===== config.mk =====
export PLATFORM = ihp-sg13g2
export DESIGN_NAME = regfile_mp_flat
export DESIGN_NICKNAME = d
export VERILOG_FILES = /design/src/rtl/regfile_pkg.sv /design/src/rtl/regfile_mp_if.sv /design/src/rtl/regfile_clear_seq.sv /design/src/rtl/regfile_mp.sv /design/src/flat_wrapper.sv
export SDC_FILE = /design/constraint.sdc
export NUM_CORES = 1
export LEC_CHECK = 0
export BUFFER_PORTS_ARGS = -buffer_cell sg13g2_buf_2
export CAP_MARGIN = 20
export CORE_MARGIN = 17
export CORE_UTILIZATION = 52
export CTS_CLUSTER_SIZE = 5
export DETAILED_ROUTE_END_ITERATION = 16
export PLACE_DENSITY = 0.82
export SLEW_MARGIN = 40
export SYNTH_ARGS = -nofsm -noshare
export SYNTH_HDL_FRONTEND = slang
export SYNTH_SLANG_ARGS = --single-unit
export TNS_END_PERCENT = 5

===== constraint.sdc =====
create_clock -name clk -period 1.75 [get_ports clk]
set_clock_uncertainty 0.05 [all_clocks]
set_input_delay 0.35 -clock clk [delete_from_list [all_inputs] [get_ports clk]]
set_output_delay 0.35 -clock clk [all_outputs]
set_load 0.02 [all_outputs]

===== src/rtl/regfile_pkg.sv =====
// Shared definitions for the multi-port register file: FSM state encoding
// and default geometry.
package regfile_pkg;

    // Default register width and address width (8 registers of 8 bits)
    localparam int DEF_DATA_W = 8;
    localparam int DEF_ADDR_W = 3;

    // Sequencer state encoding
    typedef logic [0:0] state_t;
    localparam logic [0:0] CLEAR = 1'b0;
    localparam logic [0:0] RUN   = 1'b1;

endpackage


===== src/rtl/regfile_mp_if.sv =====
// Decoder <-> register file bus: read/write addresses and strobes from the
// decoder (master), operand data, read-valid and busy back from the file (slave).
interface regfile_mp_if
    import regfile_pkg::*;
#(
    parameter int DATA_W = DEF_DATA_W,
    parameter int ADDR_W = DEF_ADDR_W
);
    logic [ADDR_W-1:0] aa;
    logic [ADDR_W-1:0] ba;
    logic              re;
    logic [ADDR_W-1:0] da;
    logic [DATA_W-1:0] data_in;
    logic              wr;
    logic [DATA_W-1:0] data_a;
    logic [DATA_W-1:0] data_b;
    logic              rd_valid;
    logic              busy;

    modport master (
        output aa, ba, re, da, data_in, wr,
        input  data_a, data_b, rd_valid, busy
    );

    modport slave (
        input  aa, ba, re, da, data_in, wr,
        output data_a, data_b, rd_valid, busy
    );
endinterface


===== src/rtl/regfile_clear_seq.sv =====
// Post-reset clear sequencer: walks clr_ptr over every register, one per
// cycle, then hands the file over to normal operation.
module regfile_clear_seq
    import regfile_pkg::*;
#(
    parameter int ADDR_W = DEF_ADDR_W
) (
    input  logic              clk,
    input  logic              rst,
    output logic              o_clr_we,
    output logic [ADDR_W-1:0] o_clr_addr,
    output logic [0:0]        o_state,
    output logic              o_busy
);
    localparam logic [ADDR_W-1:0] LAST_ADDR = {ADDR_W{1'b1}};

    logic [0:0]        r_state;
    logic [ADDR_W-1:0] r_clr_ptr;
    logic              r_busy;

    // State, sweep pointer and busy flag; reset restarts the sweep from 0
    always_ff @(posedge clk) begin
        if (rst) begin
            r_state   <= CLEAR;
            r_clr_ptr <= '0;
            r_busy    <= 1'b1;
        end else if (r_state == CLEAR) begin
            r_clr_ptr <= r_clr_ptr + 1'b1;
            if (r_clr_ptr == LAST_ADDR) begin
                r_state <= RUN;
                r_busy  <= 1'b0;
            end
        end
    end

    // Clear writes are suppressed while reset is held so the pointer stays parked
    assign o_clr_we   = (r_state == CLEAR) && !rst;
    assign o_clr_addr = r_clr_ptr;
    assign o_state    = r_state;
    assign o_busy     = r_busy;

endmodule


===== src/rtl/regfile_mp.sv =====
// Register file: one write port, two registered read ports, optional
// hardwired-zero register 0. Storage is cleared by a sweep after reset.
// Optional feature macro: REGFILE_BYPASS_EN forwards same-cycle write data
// to a read port addressing the register being written; without it reads
// return the pre-write contents.
module regfile_mp
    import regfile_pkg::*;
#(
    parameter int DATA_W   = DEF_DATA_W,
    parameter int ADDR_W   = DEF_ADDR_W,
    parameter int ZERO_REG = 1
) (
    input logic          clk,
    input logic          rst,
    regfile_mp_if.slave  bus
);
    localparam int DEPTH = 2 ** ADDR_W;

    logic [DATA_W-1:0] r_mem [DEPTH];

    logic              w_clr_we;
    logic [ADDR_W-1:0] w_clr_addr;
    logic [0:0]        w_state;
    logic              w_busy;
    logic              w_run;
    logic              w_user_we;
    logic              w_we;
    logic [ADDR_W-1:0] w_waddr;
    logic [DATA_W-1:0] w_wdata;
    logic [ADDR_W-1:0] w_raddr [2];
    logic              r_rd_valid;

    regfile_clear_seq #(
        .ADDR_W (ADDR_W)
    ) u_clear_seq (
        .clk        (clk),
        .rst        (rst),
        .o_clr_we   (w_clr_we),
        .o_clr_addr (w_clr_addr),
        .o_state    (w_state),
        .o_busy     (w_busy)
    );

    assign w_run = (w_state == RUN);

    // User writes only in RUN, never alongside reset, never into a hardwired R0
    assign w_user_we = w_run && bus.wr && !rst &&
                       !((ZERO_REG != 0) && (bus.da == '0));

    // Single physical write port shared by the clear sweep and the user
    assign w_we    = w_clr_we | w_user_we;
    assign w_waddr = w_clr_we ? w_clr_addr : bus.da;
    assign w_wdata = w_clr_we ? '0 : bus.data_in;

    // Storage array write
    always_ff @(posedge clk) begin
        if (w_we) begin
            r_mem[w_waddr] <= w_wdata;
        end
    end

    assign w_raddr[0] = bus.aa;
    assign w_raddr[1] = bus.ba;

    // One identical registered read path per port
    for (genvar gi = 0; gi < 2; gi++) begin : g_rd_port
        logic              w_is_zero;
        logic [DATA_W-1:0] w_rd_word;
        logic [DATA_W-1:0] r_rdata;

        assign w_is_zero = (ZERO_REG != 0) && (w_raddr[gi] == '0);

`ifdef REGFILE_BYPASS_EN
        // w_user_we already excludes R0, so a hardwired zero is never forwarded
        assign w_rd_word = w_is_zero ? '0 :
                           (w_user_we && (bus.da == w_raddr[gi])) ? bus.data_in :
                           r_mem[w_raddr[gi]];
`else
        assign w_rd_word = w_is_zero ? '0 : r_mem[w_raddr[gi]];
`endif

        // Output register: zero through reset and sweep, load on re, else hold
        always_ff @(posedge clk) begin
            if (rst) begin
                r_rdata <= '0;
            end else if (!w_run) begin
                r_rdata <= '0;
            end else if (bus.re) begin
                r_rdata <= w_rd_word;
            end
        end
    end

    // Read-valid pulses for one cycle after each accepted read
    always_ff @(posedge clk) begin
        if (rst) begin
            r_rd_valid <= 1'b0;
        end else begin
            r_rd_valid <= w_run && bus.re;
        end
    end

    assign bus.data_a   = g_rd_port[0].r_rdata;
    assign bus.data_b   = g_rd_port[1].r_rdata;
    assign bus.rd_valid = r_rd_valid;
    assign bus.busy     = w_busy;

endmodule


===== src/flat_wrapper.sv =====
// flat-port wrapper written by rule: the top's interface ports become plain ports
module regfile_mp_flat import regfile_pkg::*;
#(
    parameter int DATA_W   = DEF_DATA_W,
    parameter int ADDR_W   = DEF_ADDR_W,
    parameter int ZERO_REG = 1
)
  (clk, rst, bus_aa, bus_ba, bus_re, bus_da, bus_data_in, bus_wr, bus_data_a, bus_data_b, bus_rd_valid, bus_busy);
  regfile_mp_if #(.DATA_W(DATA_W), .ADDR_W(ADDR_W)) bus_i ();
  input logic clk;
  input logic rst;
  input wire logic [$bits(bus_i.aa)-1:0] bus_aa;
  input wire logic [$bits(bus_i.ba)-1:0] bus_ba;
  input wire logic [$bits(bus_i.re)-1:0] bus_re;
  input wire logic [$bits(bus_i.da)-1:0] bus_da;
  input wire logic [$bits(bus_i.data_in)-1:0] bus_data_in;
  input wire logic [$bits(bus_i.wr)-1:0] bus_wr;
  output wire logic [$bits(bus_i.data_a)-1:0] bus_data_a;
  output wire logic [$bits(bus_i.data_b)-1:0] bus_data_b;
  output wire logic [$bits(bus_i.rd_valid)-1:0] bus_rd_valid;
  output wire logic [$bits(bus_i.busy)-1:0] bus_busy;
  assign bus_i.aa = bus_aa;
  assign bus_i.ba = bus_ba;
  assign bus_i.re = bus_re;
  assign bus_i.da = bus_da;
  assign bus_i.data_in = bus_data_in;
  assign bus_i.wr = bus_wr;
  assign bus_data_a = bus_i.data_a;
  assign bus_data_b = bus_i.data_b;
  assign bus_rd_valid = bus_i.rd_valid;
  assign bus_busy = bus_i.busy;
  regfile_mp #(.DATA_W(DATA_W), .ADDR_W(ADDR_W), .ZERO_REG(ZERO_REG)) u_core (.clk(clk), .rst(rst), .bus(bus_i));
endmodule

; Yosys cells after proc, flatten, opt, wreduce, memory -nomap -nowiden
; Memory sizes are Yosys's and may differ from the RTL's.
; Cells that the tools add are included.
[classes]
addsub = 1
eq_ne = 1
n_mux = 8
n_bitwise = 2
n_reduce_logical = 12
[op_table]
columns = op, n
row1 = 2-to-1 mux 8 bit, 3
row2 = zero test 3 bit, 3
row3 = logical AND 1 bit, 5
row4 = 2-to-1 mux 1 bit, 4
row5 = adder 3 x 1 -> 3 bit (second input constant), 1
row6 = == test 3 bit (second input constant), 1
row7 = 2-to-1 mux 3 bit, 1
row8 = zero test 1 bit, 2
row9 = AND reduction 2 bit, 1
row10 = OR reduction 2 bit, 1
row11 = inverter 1 bit, 1
row12 = bitwise OR 1 bit, 1
[word_totals]
register_bits = 22
ramBits = 64
in_bits = 21
output_inout_bits = 18
wordCells = 31
mem_count = 1
[mem_list]
columns = memory, words, word_bits, read_ports, rd_ports_with_merged_regs, write_ports, line
row1 = u_core.r_mem, 8, 8, 2, 0, 1, regfile_mp.sv:19  ; logic [DATA_W-1:0] r_mem [DEPTH];

; Logic depth before layout (Yosys ltp)
; Gate-level depths: netlist of the first run.
[logic_depth]
word_depth = 6
depth_mapped = 7
mapped_depth_nobuf = 4

; Modules after synthesis
; From an unflattened synthesis of the first run, not the netlist that was laid out.
[unflattened]
hier_cells = 464
hier_area_um2 = 8222.7
[by_module_without_submodules]
columns = mod, n_inst, cells_per_inst, area_each_um2, seq_area_each_um2
row1 = regfile_mp, 1, 444, 7839.9, 3576.2
row2 = regfile_clear_seq, 1, 20, 382.8, 244.9

; Least setup slack after synthesis of the first run
; OpenSTA, ideal clock, no wires.
[synth_timing]
kind = input-to-reg
start = input bus_ba[1]
end = register u_core.g_rd_port[1].r_rdata[0], in the netlist u_core.bus.data_b[0]
setup_ns = 0.119
t_arrival_ns = 1.069
required_ns = 1.581
slack_ns = 0.512
cell_stages = 6
n_path_buf = 2
cell_sequence = buf_2 -> buf_2 -> mux2_1 -> a221oi_1 -> nor3_1 -> a21o_1
[synth_via]
elab_chain_cells = 2
elab_cells_between_ends = 3
classes_between = mux: 1 / reduce/logical: 1 / memory: 1
[synth_rtl]
columns = item, line
row1 = from (decl), flat_wrapper.sv:13  ; input wire logic [$bits(bus_i.ba)-1:0] bus_ba;
row2 = memory read (8 x 8 bit) or zero test 3 bit (tied branches), -
row3 = 2-to-1 mux 8 bit (*), regfile_mp.sv:79  ; assign w_rd_word = w_is_zero ? '0 : r_mem[w_raddr[gi]];
row4 = to (signal assigned), regfile_mp.sv:89  ; r_rdata <= w_rd_word;
row5 = to (decl), regfile_mp.sv:69  ; logic [DATA_W-1:0] r_rdata;
; Every way passes the cells marked *; elsewhere a longest branch is shown, timed or not.
; A chain may end at the register's enable or synchronous reset.

; Worst setup path in the final report of the first run
[layout_timing]
start = register u_core.u_clear_seq.r_state, in the netlist u_core.u_clear_seq.o_state
end = memory u_core.r_mem[4][2] (netlist name)
[layout_via]
elab_chain_cells = 6
elab_cells_between_ends = 10
classes_between = mux: 4 / bitwise: 2 / reduce/logical: 4
[layout_rtl]
columns = item, line
row1 = from (decl), regfile_clear_seq.sv:17  ; logic [0:0] r_state;
row2 = from (signal assigned), regfile_clear_seq.sv:24  ; r_state <= CLEAR;
row3 = from (signal assigned), regfile_clear_seq.sv:30  ; r_state <= RUN;
row4 = logical AND 1 bit (3 in series), regfile_mp.sv:47  ; assign w_user_we = w_run && bus.wr && !rst &&
row5 = bitwise OR 1 bit, regfile_mp.sv:51  ; assign w_we = w_clr_we | w_user_we;
row6 = 2-to-1 mux 1 bit, regfile_mp.sv:57  ; if (w_we) begin
row7 = 2-to-1 mux 1 bit (not written as such), regfile_mp.sv:58  ; r_mem[w_waddr] <= w_wdata;
row8 = to (decl), regfile_mp.sv:19
; Several ways; a longest one is shown, not always the timed one.

==> impl_metrics.tcl, run 1 <==
set metrics [dict create \
    relSlewSlack 0.740 \
    p_int_mw 3.92 \
    ys_seq_area_frac 0.517 \
    num_antenna_cells 0 \
    synthCells 339 \
    wire_per_inst_um 28.1 \
    die_h_um 153 \
    powerDensity_mw_per_mm2 555 \
    leakage_nw 378 \
    slew_viol_final 0 \
    cts_tree "built" \
    postCtsSetupRepairBufs 0 \
    cts_resized 0 \
    power_switching_uw 848 \
    via_per_inst 6.13 \
    dr.max_layer_used "Metal5" \
    yosys.area.top_type "dfrbpq_1" \
    rsz0062_at_grt "no" \
    clk_path_buf_depth 2 \
    die_x_um 153 \
    antenna_found_initial 0 \
    core_mm2 0.0139 \
    fmax_mhz 671 \
    clockRootBuffer "buf_4" \
    dr_wl_metal3_um 6040 \
    synthDominantCellAreaShare 0.517 \
    ant_nets 0 \
    netlist_area_mm2 0.00740 \
    max_cap_violations 0 \
    worstMarginPinSlew_ps 653 \
    grt.overflow.total 0 \
    yosysWarnings 1 \
    clock_latency_ps 340 \
    setup_viol 0 \
    metal2Wirelength_um 6840 \
    syn_area_per_cell_um2 21.8 \
    std_cell_rows 31 \
    cts_hold_buf 0 \
    path_class "reg -> reg" \
    grtUsageTotal 0.0808 \
    num_tap_cells 0 \
    io_pins 39 \
    htree_levels 4 \
    violations "fanout limit" \
    min_period_ps 1490 \
    finalWeightedCongestion 0.492 \
    grt_max_degree 17 \
    pwr-share-clk 0.241 \
    port_buffers 38 \
    swShare 0.178 \
    combPwrFrac 0.120 \
    area_growth_syn_to_layout_pct 16.1 \
    grt_pass1_vias 3071 \
    p_seq_frac 0.639 \
    slowest_stage "nand3_1" \
    num_vias 2870 \
    cts.clk_slew.worst_paths_ps 30 \
    final_nets 489 \
    critical_path.max_stage_delay_ps 560 \
    dieArea_mm2 0.0235 \
    ys_ff_latch 78 \
    dp.final_hpwl_um 9960 \
    holdWs_ps 204 \
    drt_iter0_drc 233 \
    status "complete, but fails checks" \
    synth_ff_type "dfrbpq_1" \
    ir_worst_vdd_v 0.00831 \
    worst_hold_path_type "in -> reg" \
    grt_pass1_wl_um 21000 \
    route.metal4.wl_um 260 \
    drc 0 \
    setup_tns_ps 0 \
    finalWirelength_um 13200 \
    netlist_top_cells_area "dfrbpq_1 52%, mux2_1 22%, mux4_1 4.1%, nor2b_1 3.8%, a221oi_1 3.1%" \
    hold_violations 0 \
    ys_types 28 \
    critPathRequiredTime_ps 1920 \
    endpoint_kind "flop" \
    initial_core_util 0.532 \
    drive_above_1_share 0.128 \
    drv_fanout 1 \
    numCtsBuffers 17 \
    cts_sinks 78 \
    worst-path-max-fanout 8 \
    arrival_ps 1660 \
    path_cells "nor2b_1 > nor2_1 > nand3_1 > mux2_1" \
    start_kind "flop" \
    first_pass_iters 4 \
    finalCritPeriodShare 0.852 \
]
-- final timing paths --
check,from,to,slack [ps],cells after the start
setup / recovery,u_core.u_clear_seq.o_state,u_core.r_mem[4][2],260,4
hold / removal,bus_re,u_core.bus.data_a[1],200,3
setup reg to reg,u_core.u_clear_seq.o_state,u_core.r_mem[4][2],260,4
hold reg to reg,u_core.u_clear_seq.o_busy,u_core.u_clear_seq.o_busy,250,2
-- through the flow --
stage | cells | area (um2) | total power [mW] | util | setup slack [ps]
floorplan | 416 | 7960 | 3.47 | - | 512
global placement | 449 | 8190 | 3.60 | 0.589 | 140
detailed placement | 449 | 8190 | 3.63 | 0.589 | 90.2
CTS | 468 | 8590 | 4.79 | 0.618 | 255
global route | 468 | 8590 | 4.96 | 0.618 | 158
finish | 468 | 8590 | 4.77 | 0.618 | 260
-- power groups by stage --
stage | logic, mW | registers, mW | clock network, mW
3_3_place_gp | 0.545 | 3.05 | 0
5_1_grt | 0.624 | 3.08 | 1.26
3_5_place_dp | 0.561 | 3.07 | 0
2_1_floorplan | 0.488 | 2.98 | 0
6_report | 0.572 | 3.04 | 1.15
4_1_cts | 0.566 | 3.04 | 1.18
-- critical path: cells and delay by family, from the launching register on --
family           cells  cell delay (ps)
flip-flops           1              250
AND/OR/NAND/NOR      3              800
multiplexers         1              250
-- metal layers --
metal / global-route usage / vias up
Metal1: - / 1480
Metal2: 0.204 / 1326
Metal3: 0.128 / 60
Metal4: 0 / 4
Metal5: 0 / -
-- cells by family (layout without fill, tap and decap cells) --
logic type,Yosys count,in the layout,synth area share
other cells,1,78,0.000981
simple gates,86,86,0.103
flops,78,78,0.517
buf+inv,30,82,0.0397
mux,99,99,0.264
xor+xnor,2,2,0.00392
compound gates,43,43,0.0716
-- cells in the mapped netlist (all sizes together) (2+ instances only) --
cell / number
mux2: 91
dfrbpq: 78
nor2b: 32
buf: 27
a221oi: 16
nor2: 16
a21o: 13
nor3: 10
o21ai: 9
mux4: 8
nand2: 6
nand3: 6
and2: 5
nand2b: 5
nor4: 5
a22oi: 3
inv: 3
a21oi: 2
-- registers in the layout, summed over array words and instances (netlist names) --
| signal | cells |
|---|---|
| u_core.bus.data_a | 8 |
| u_core.bus.data_b | 8 |
| u_core.bus.rd_valid | 1 |
| u_core.r_mem | 56 |
| u_core.u_clear_seq.o_busy | 1 |
| u_core.u_clear_seq.o_clr_addr | 3 |
| u_core.u_clear_seq.o_state | 1 |
-- layout by cell type, fill, tap and decap left out --
cell,instances
inv_1,5
o21ai_1,9
a21o_1,13
nand2_1,5
mux4_1,8
and2_1,5
nand2_2,1
buf_1,20
a221oi_1,16
buf_8,16
nor2_2,1
or2_1,1
mux2_1,91
dfrbpq_1,78
nor2_1,15
buf_2,40
xnor2_1,1
nor4_1,5
nor2b_1,31
nand2b_1,5
nor3_1,10
tiehi,78
a22oi_1,3
xor2_1,1
nor2b_2,1
nand3_1,6
buf_4,1
a21oi_1,2
-- area by class of cell --
class                      count  area, um2
inverter                       3       16.3
clock inverter                 2       10.9
fill                         702       5300
clock buffer                  17        392
sequential                    78       3820
multi-input combinational    230       3270
tie                           78        566
timing repair buffer          60        508
Power figures use the tool's default switching activity.
==> run 2: changes to the inputs <==
--- a/config.mk
+++ b/config.mk
@@ -7,11 +7,11 @@
 export LEC_CHECK = 0
 export BUFFER_PORTS_ARGS = -buffer_cell sg13g2_buf_2
 export CAP_MARGIN = 20
-export CORE_MARGIN = 17
+export CORE_MARGIN = 20
 export CORE_UTILIZATION = 52
 export CTS_CLUSTER_SIZE = 5
 export DETAILED_ROUTE_END_ITERATION = 16
-export PLACE_DENSITY = 0.82
+export PLACE_DENSITY = 0.85
 export SLEW_MARGIN = 40
 export SYNTH_ARGS = -nofsm -noshare
 export SYNTH_HDL_FRONTEND = slang
==> constraint.sdc (replaced) <==
create_clock -name clk -period 1.25 [get_ports clk]
set_clock_uncertainty 0.05 [all_clocks]
set_input_delay 0.25 -clock clk [delete_from_list [all_inputs] [get_ports clk]]
set_output_delay 0.25 -clock clk [all_outputs]
set_load 0.02 [all_outputs]
==> run 2 against run 1 <==
The run still ends with fanout limit unresolved. Fmax grew 29%. Combinational power is 49% higher. Setup slack got worse by 170 ps. First-iteration DRC count down 21%. Final area grew 4.1%. Total power up 41%. Clock power increased by 40%. Sequential share of layout area is 1.8 points lower. Core utilization grew 4.4 points. Via count is 1.4% higher. Die area is 8.0% higher. Largest cell class unchanged.
==> impl_metrics.tcl, run 2 (synthesis gave the netlist of run 1 again) <==
set metrics [dict create \
    dieArea_mm2 0.0254 \
    final_nets 507 \
    cts.clk_slew.worst_paths_ps 30 \
    min_period_ps 1160 \
    clock_latency_ps 330 \
    layout_common_cells "91 x mux2_1, 78 x dfrbpq_1, 78 x tiehi" \
    clockRootBuffer "buf_4" \
    drv_fanout 1 \
    combPwrFrac 0.127 \
    drive_above_1_share 0.169 \
    initial_core_util 0.548 \
    finalWirelength_um 13500 \
    arrival_ps 1320 \
    critPathRequiredTime_ps 1410 \
    drt_iter0_drc 183 \
    start_kind "flop" \
    finalCritPeriodShare 0.925 \
    critical_path.max_stage_delay_ps 270 \
    p_int_mw 5.51 \
    p_seq_frac 0.634 \
    num_vias 2910 \
    dp.cells 467 \
    violations "fanout limit" \
    setup_viol 0 \
    fin_cells 486 \
    finalInstanceArea_mm2 0.00894 \
    path_delay_family "simple AND/OR/NAND/NOR gates" \
    fmax_mhz 865 \
    status "complete, but fails checks" \
    grt.overflow.total 0 \
    port_buffers 38 \
    slowest_stage "nor2b_1" \
    drc 0 \
    grt_pass1_vias 2906 \
    std_cell_rows 30 \
    max_cap_violations 0 \
    grt_max_degree 17 \
    htree_levels 4 \
    grt_pass1_wl_um 20700 \
    num_tap_cells 0 \
    area_growth_syn_to_layout_pct 20.9 \
    io_pins 39 \
    grtUsageTotal 0.0732 \
    power_switching_mw 1.20 \
    ir_worst_vdd_v 0.00794 \
    powerDensity_mw_per_mm2 750 \
    mostFrequentLayoutCell "mux2_1" \
    die_x_um 159 \
    path_class "reg -> reg" \
    wire_per_inst_um 27.7 \
    hold_violations 0 \
    worstMarginPinSlew_ps 317 \
    leakage_nw 338 \
    ant_nets 0 \
    worst_hold_path_type "in -> reg" \
    critical_path_buf_inv_count 1 \
    regMostFlops "u_core.r_mem" \
    via_per_inst 5.99 \
    finalWeightedCongestion 0.522 \
    dp.final_hpwl_um 10500 \
    relSlewSlack 0.873 \
    cts_tree "built" \
    endpoint_kind "flop" \
    worst-path-max-fanout 8 \
    cts_sinks 78 \
    first_pass_iters 4 \
    design_power_total_mw 6.71 \
    post_dp_cell_area_mm2 0.00852 \
    num_antenna_cells 0 \
    antenna_found_initial 0 \
    pwr-share-clk 0.240 \
    slew_viol_final 0 \
    die_h_um 159 \
    path_cells "nor2_2 > buf_1 > nor2b_1 > mux2_1" \
    swShare 0.178 \
    largest_register_ffs 56 \
    numCtsBuffers 17 \
    clk_path_buf_depth 2 \
    rsz0062_at_grt "yes" \
    core_mm2 0.0135 \
]
-- run 2: cell count changes in the layout (fill, tap and decap cells not counted), sizes merged --
| cell | before | now |
|---|---|---|
| buf | 77 | 95 |
-- run 2: metrics by stage --
step | hold slack, ps | setup slack [ps] | setup TNS [ps] | util
3_5_place_dp | 252 | -16.9 | -16.9 | 0.631
2_1_floorplan | 259 | 112 | 0 | -
4_1_cts | 105 | 77.2 | 0 | 0.661
5_1_grt | 110 | -25.5 | -128 | 0.663
6_report | 120 | 94.3 | 0 | 0.663
3_3_place_gp | 245 | 2.23 | 0 | 0.631
-- run 2: repair_timing --
item | CTS | global route
hold buffers | 0 | 0
setup endpoints to repair | 0 | 11
setup buffers | 0 | 0
gates resized for setup | 0 | 3
-- run 2: layout make-up --
| cell class | count | area (um2) |
|---|---|---|
| Inverter | 3 | 16.3 |
| Multi-Input combinational cell | 230 | 3290 |
| Tie cell | 78 | 566 |
| Clock inverter | 2 | 10.9 |
| Timing Repair Buffer | 78 | 844 |
| Sequential cell | 78 | 3820 |
| Clock buffer | 17 | 392 |
| Fill cell | 649 | 4560 |
-- run 2: worst paths after layout --
check                             startpoint                    to  slack, ps  cells after the start
setup reg to reg  u_core.u_clear_seq.o_state    u_core.r_mem[4][0]         90                      4
hold / removal                        bus_re  u_core.bus.data_a[5]        120                      3
setup / recovery  u_core.u_clear_seq.o_state    u_core.r_mem[4][0]         90                      4
hold reg to reg         u_core.bus.data_b[4]  u_core.bus.data_b[4]        260                      1
-- run 2: power by group through the flow --
| stage | clock network (mW) | logic, mW | registers, mW |
|---|---|---|---|
| global placement | 0 | 0.805 | 4.26 |
| detailed placement | 0 | 0.833 | 4.28 |
| finish | 1.61 | 0.851 | 4.25 |
| CTS | 1.64 | 0.841 | 4.25 |
| global route | 1.72 | 0.914 | 4.29 |
| floorplan | 0 | 0.683 | 4.18 |
-- run 2: tightest hold or removal path: cells and delay by family --
| kind | cells | cell delay (ps) |
|---|---|---|
| buf+inv | 1 | 90 |
| simple gates | 1 | 30 |
| compound gates | 1 | 100 |
-- run 2: layer usage --
metal | vias to the layer above | track usage | wire length (um)
Metal2 | 1305 | 0.184 | 7010
Metal3 | 82 | 0.116 | 6020
Metal4 | 6 | 0 | 374
Metal1 | 1517 | - | -
Metal5 | - | 0 | 57
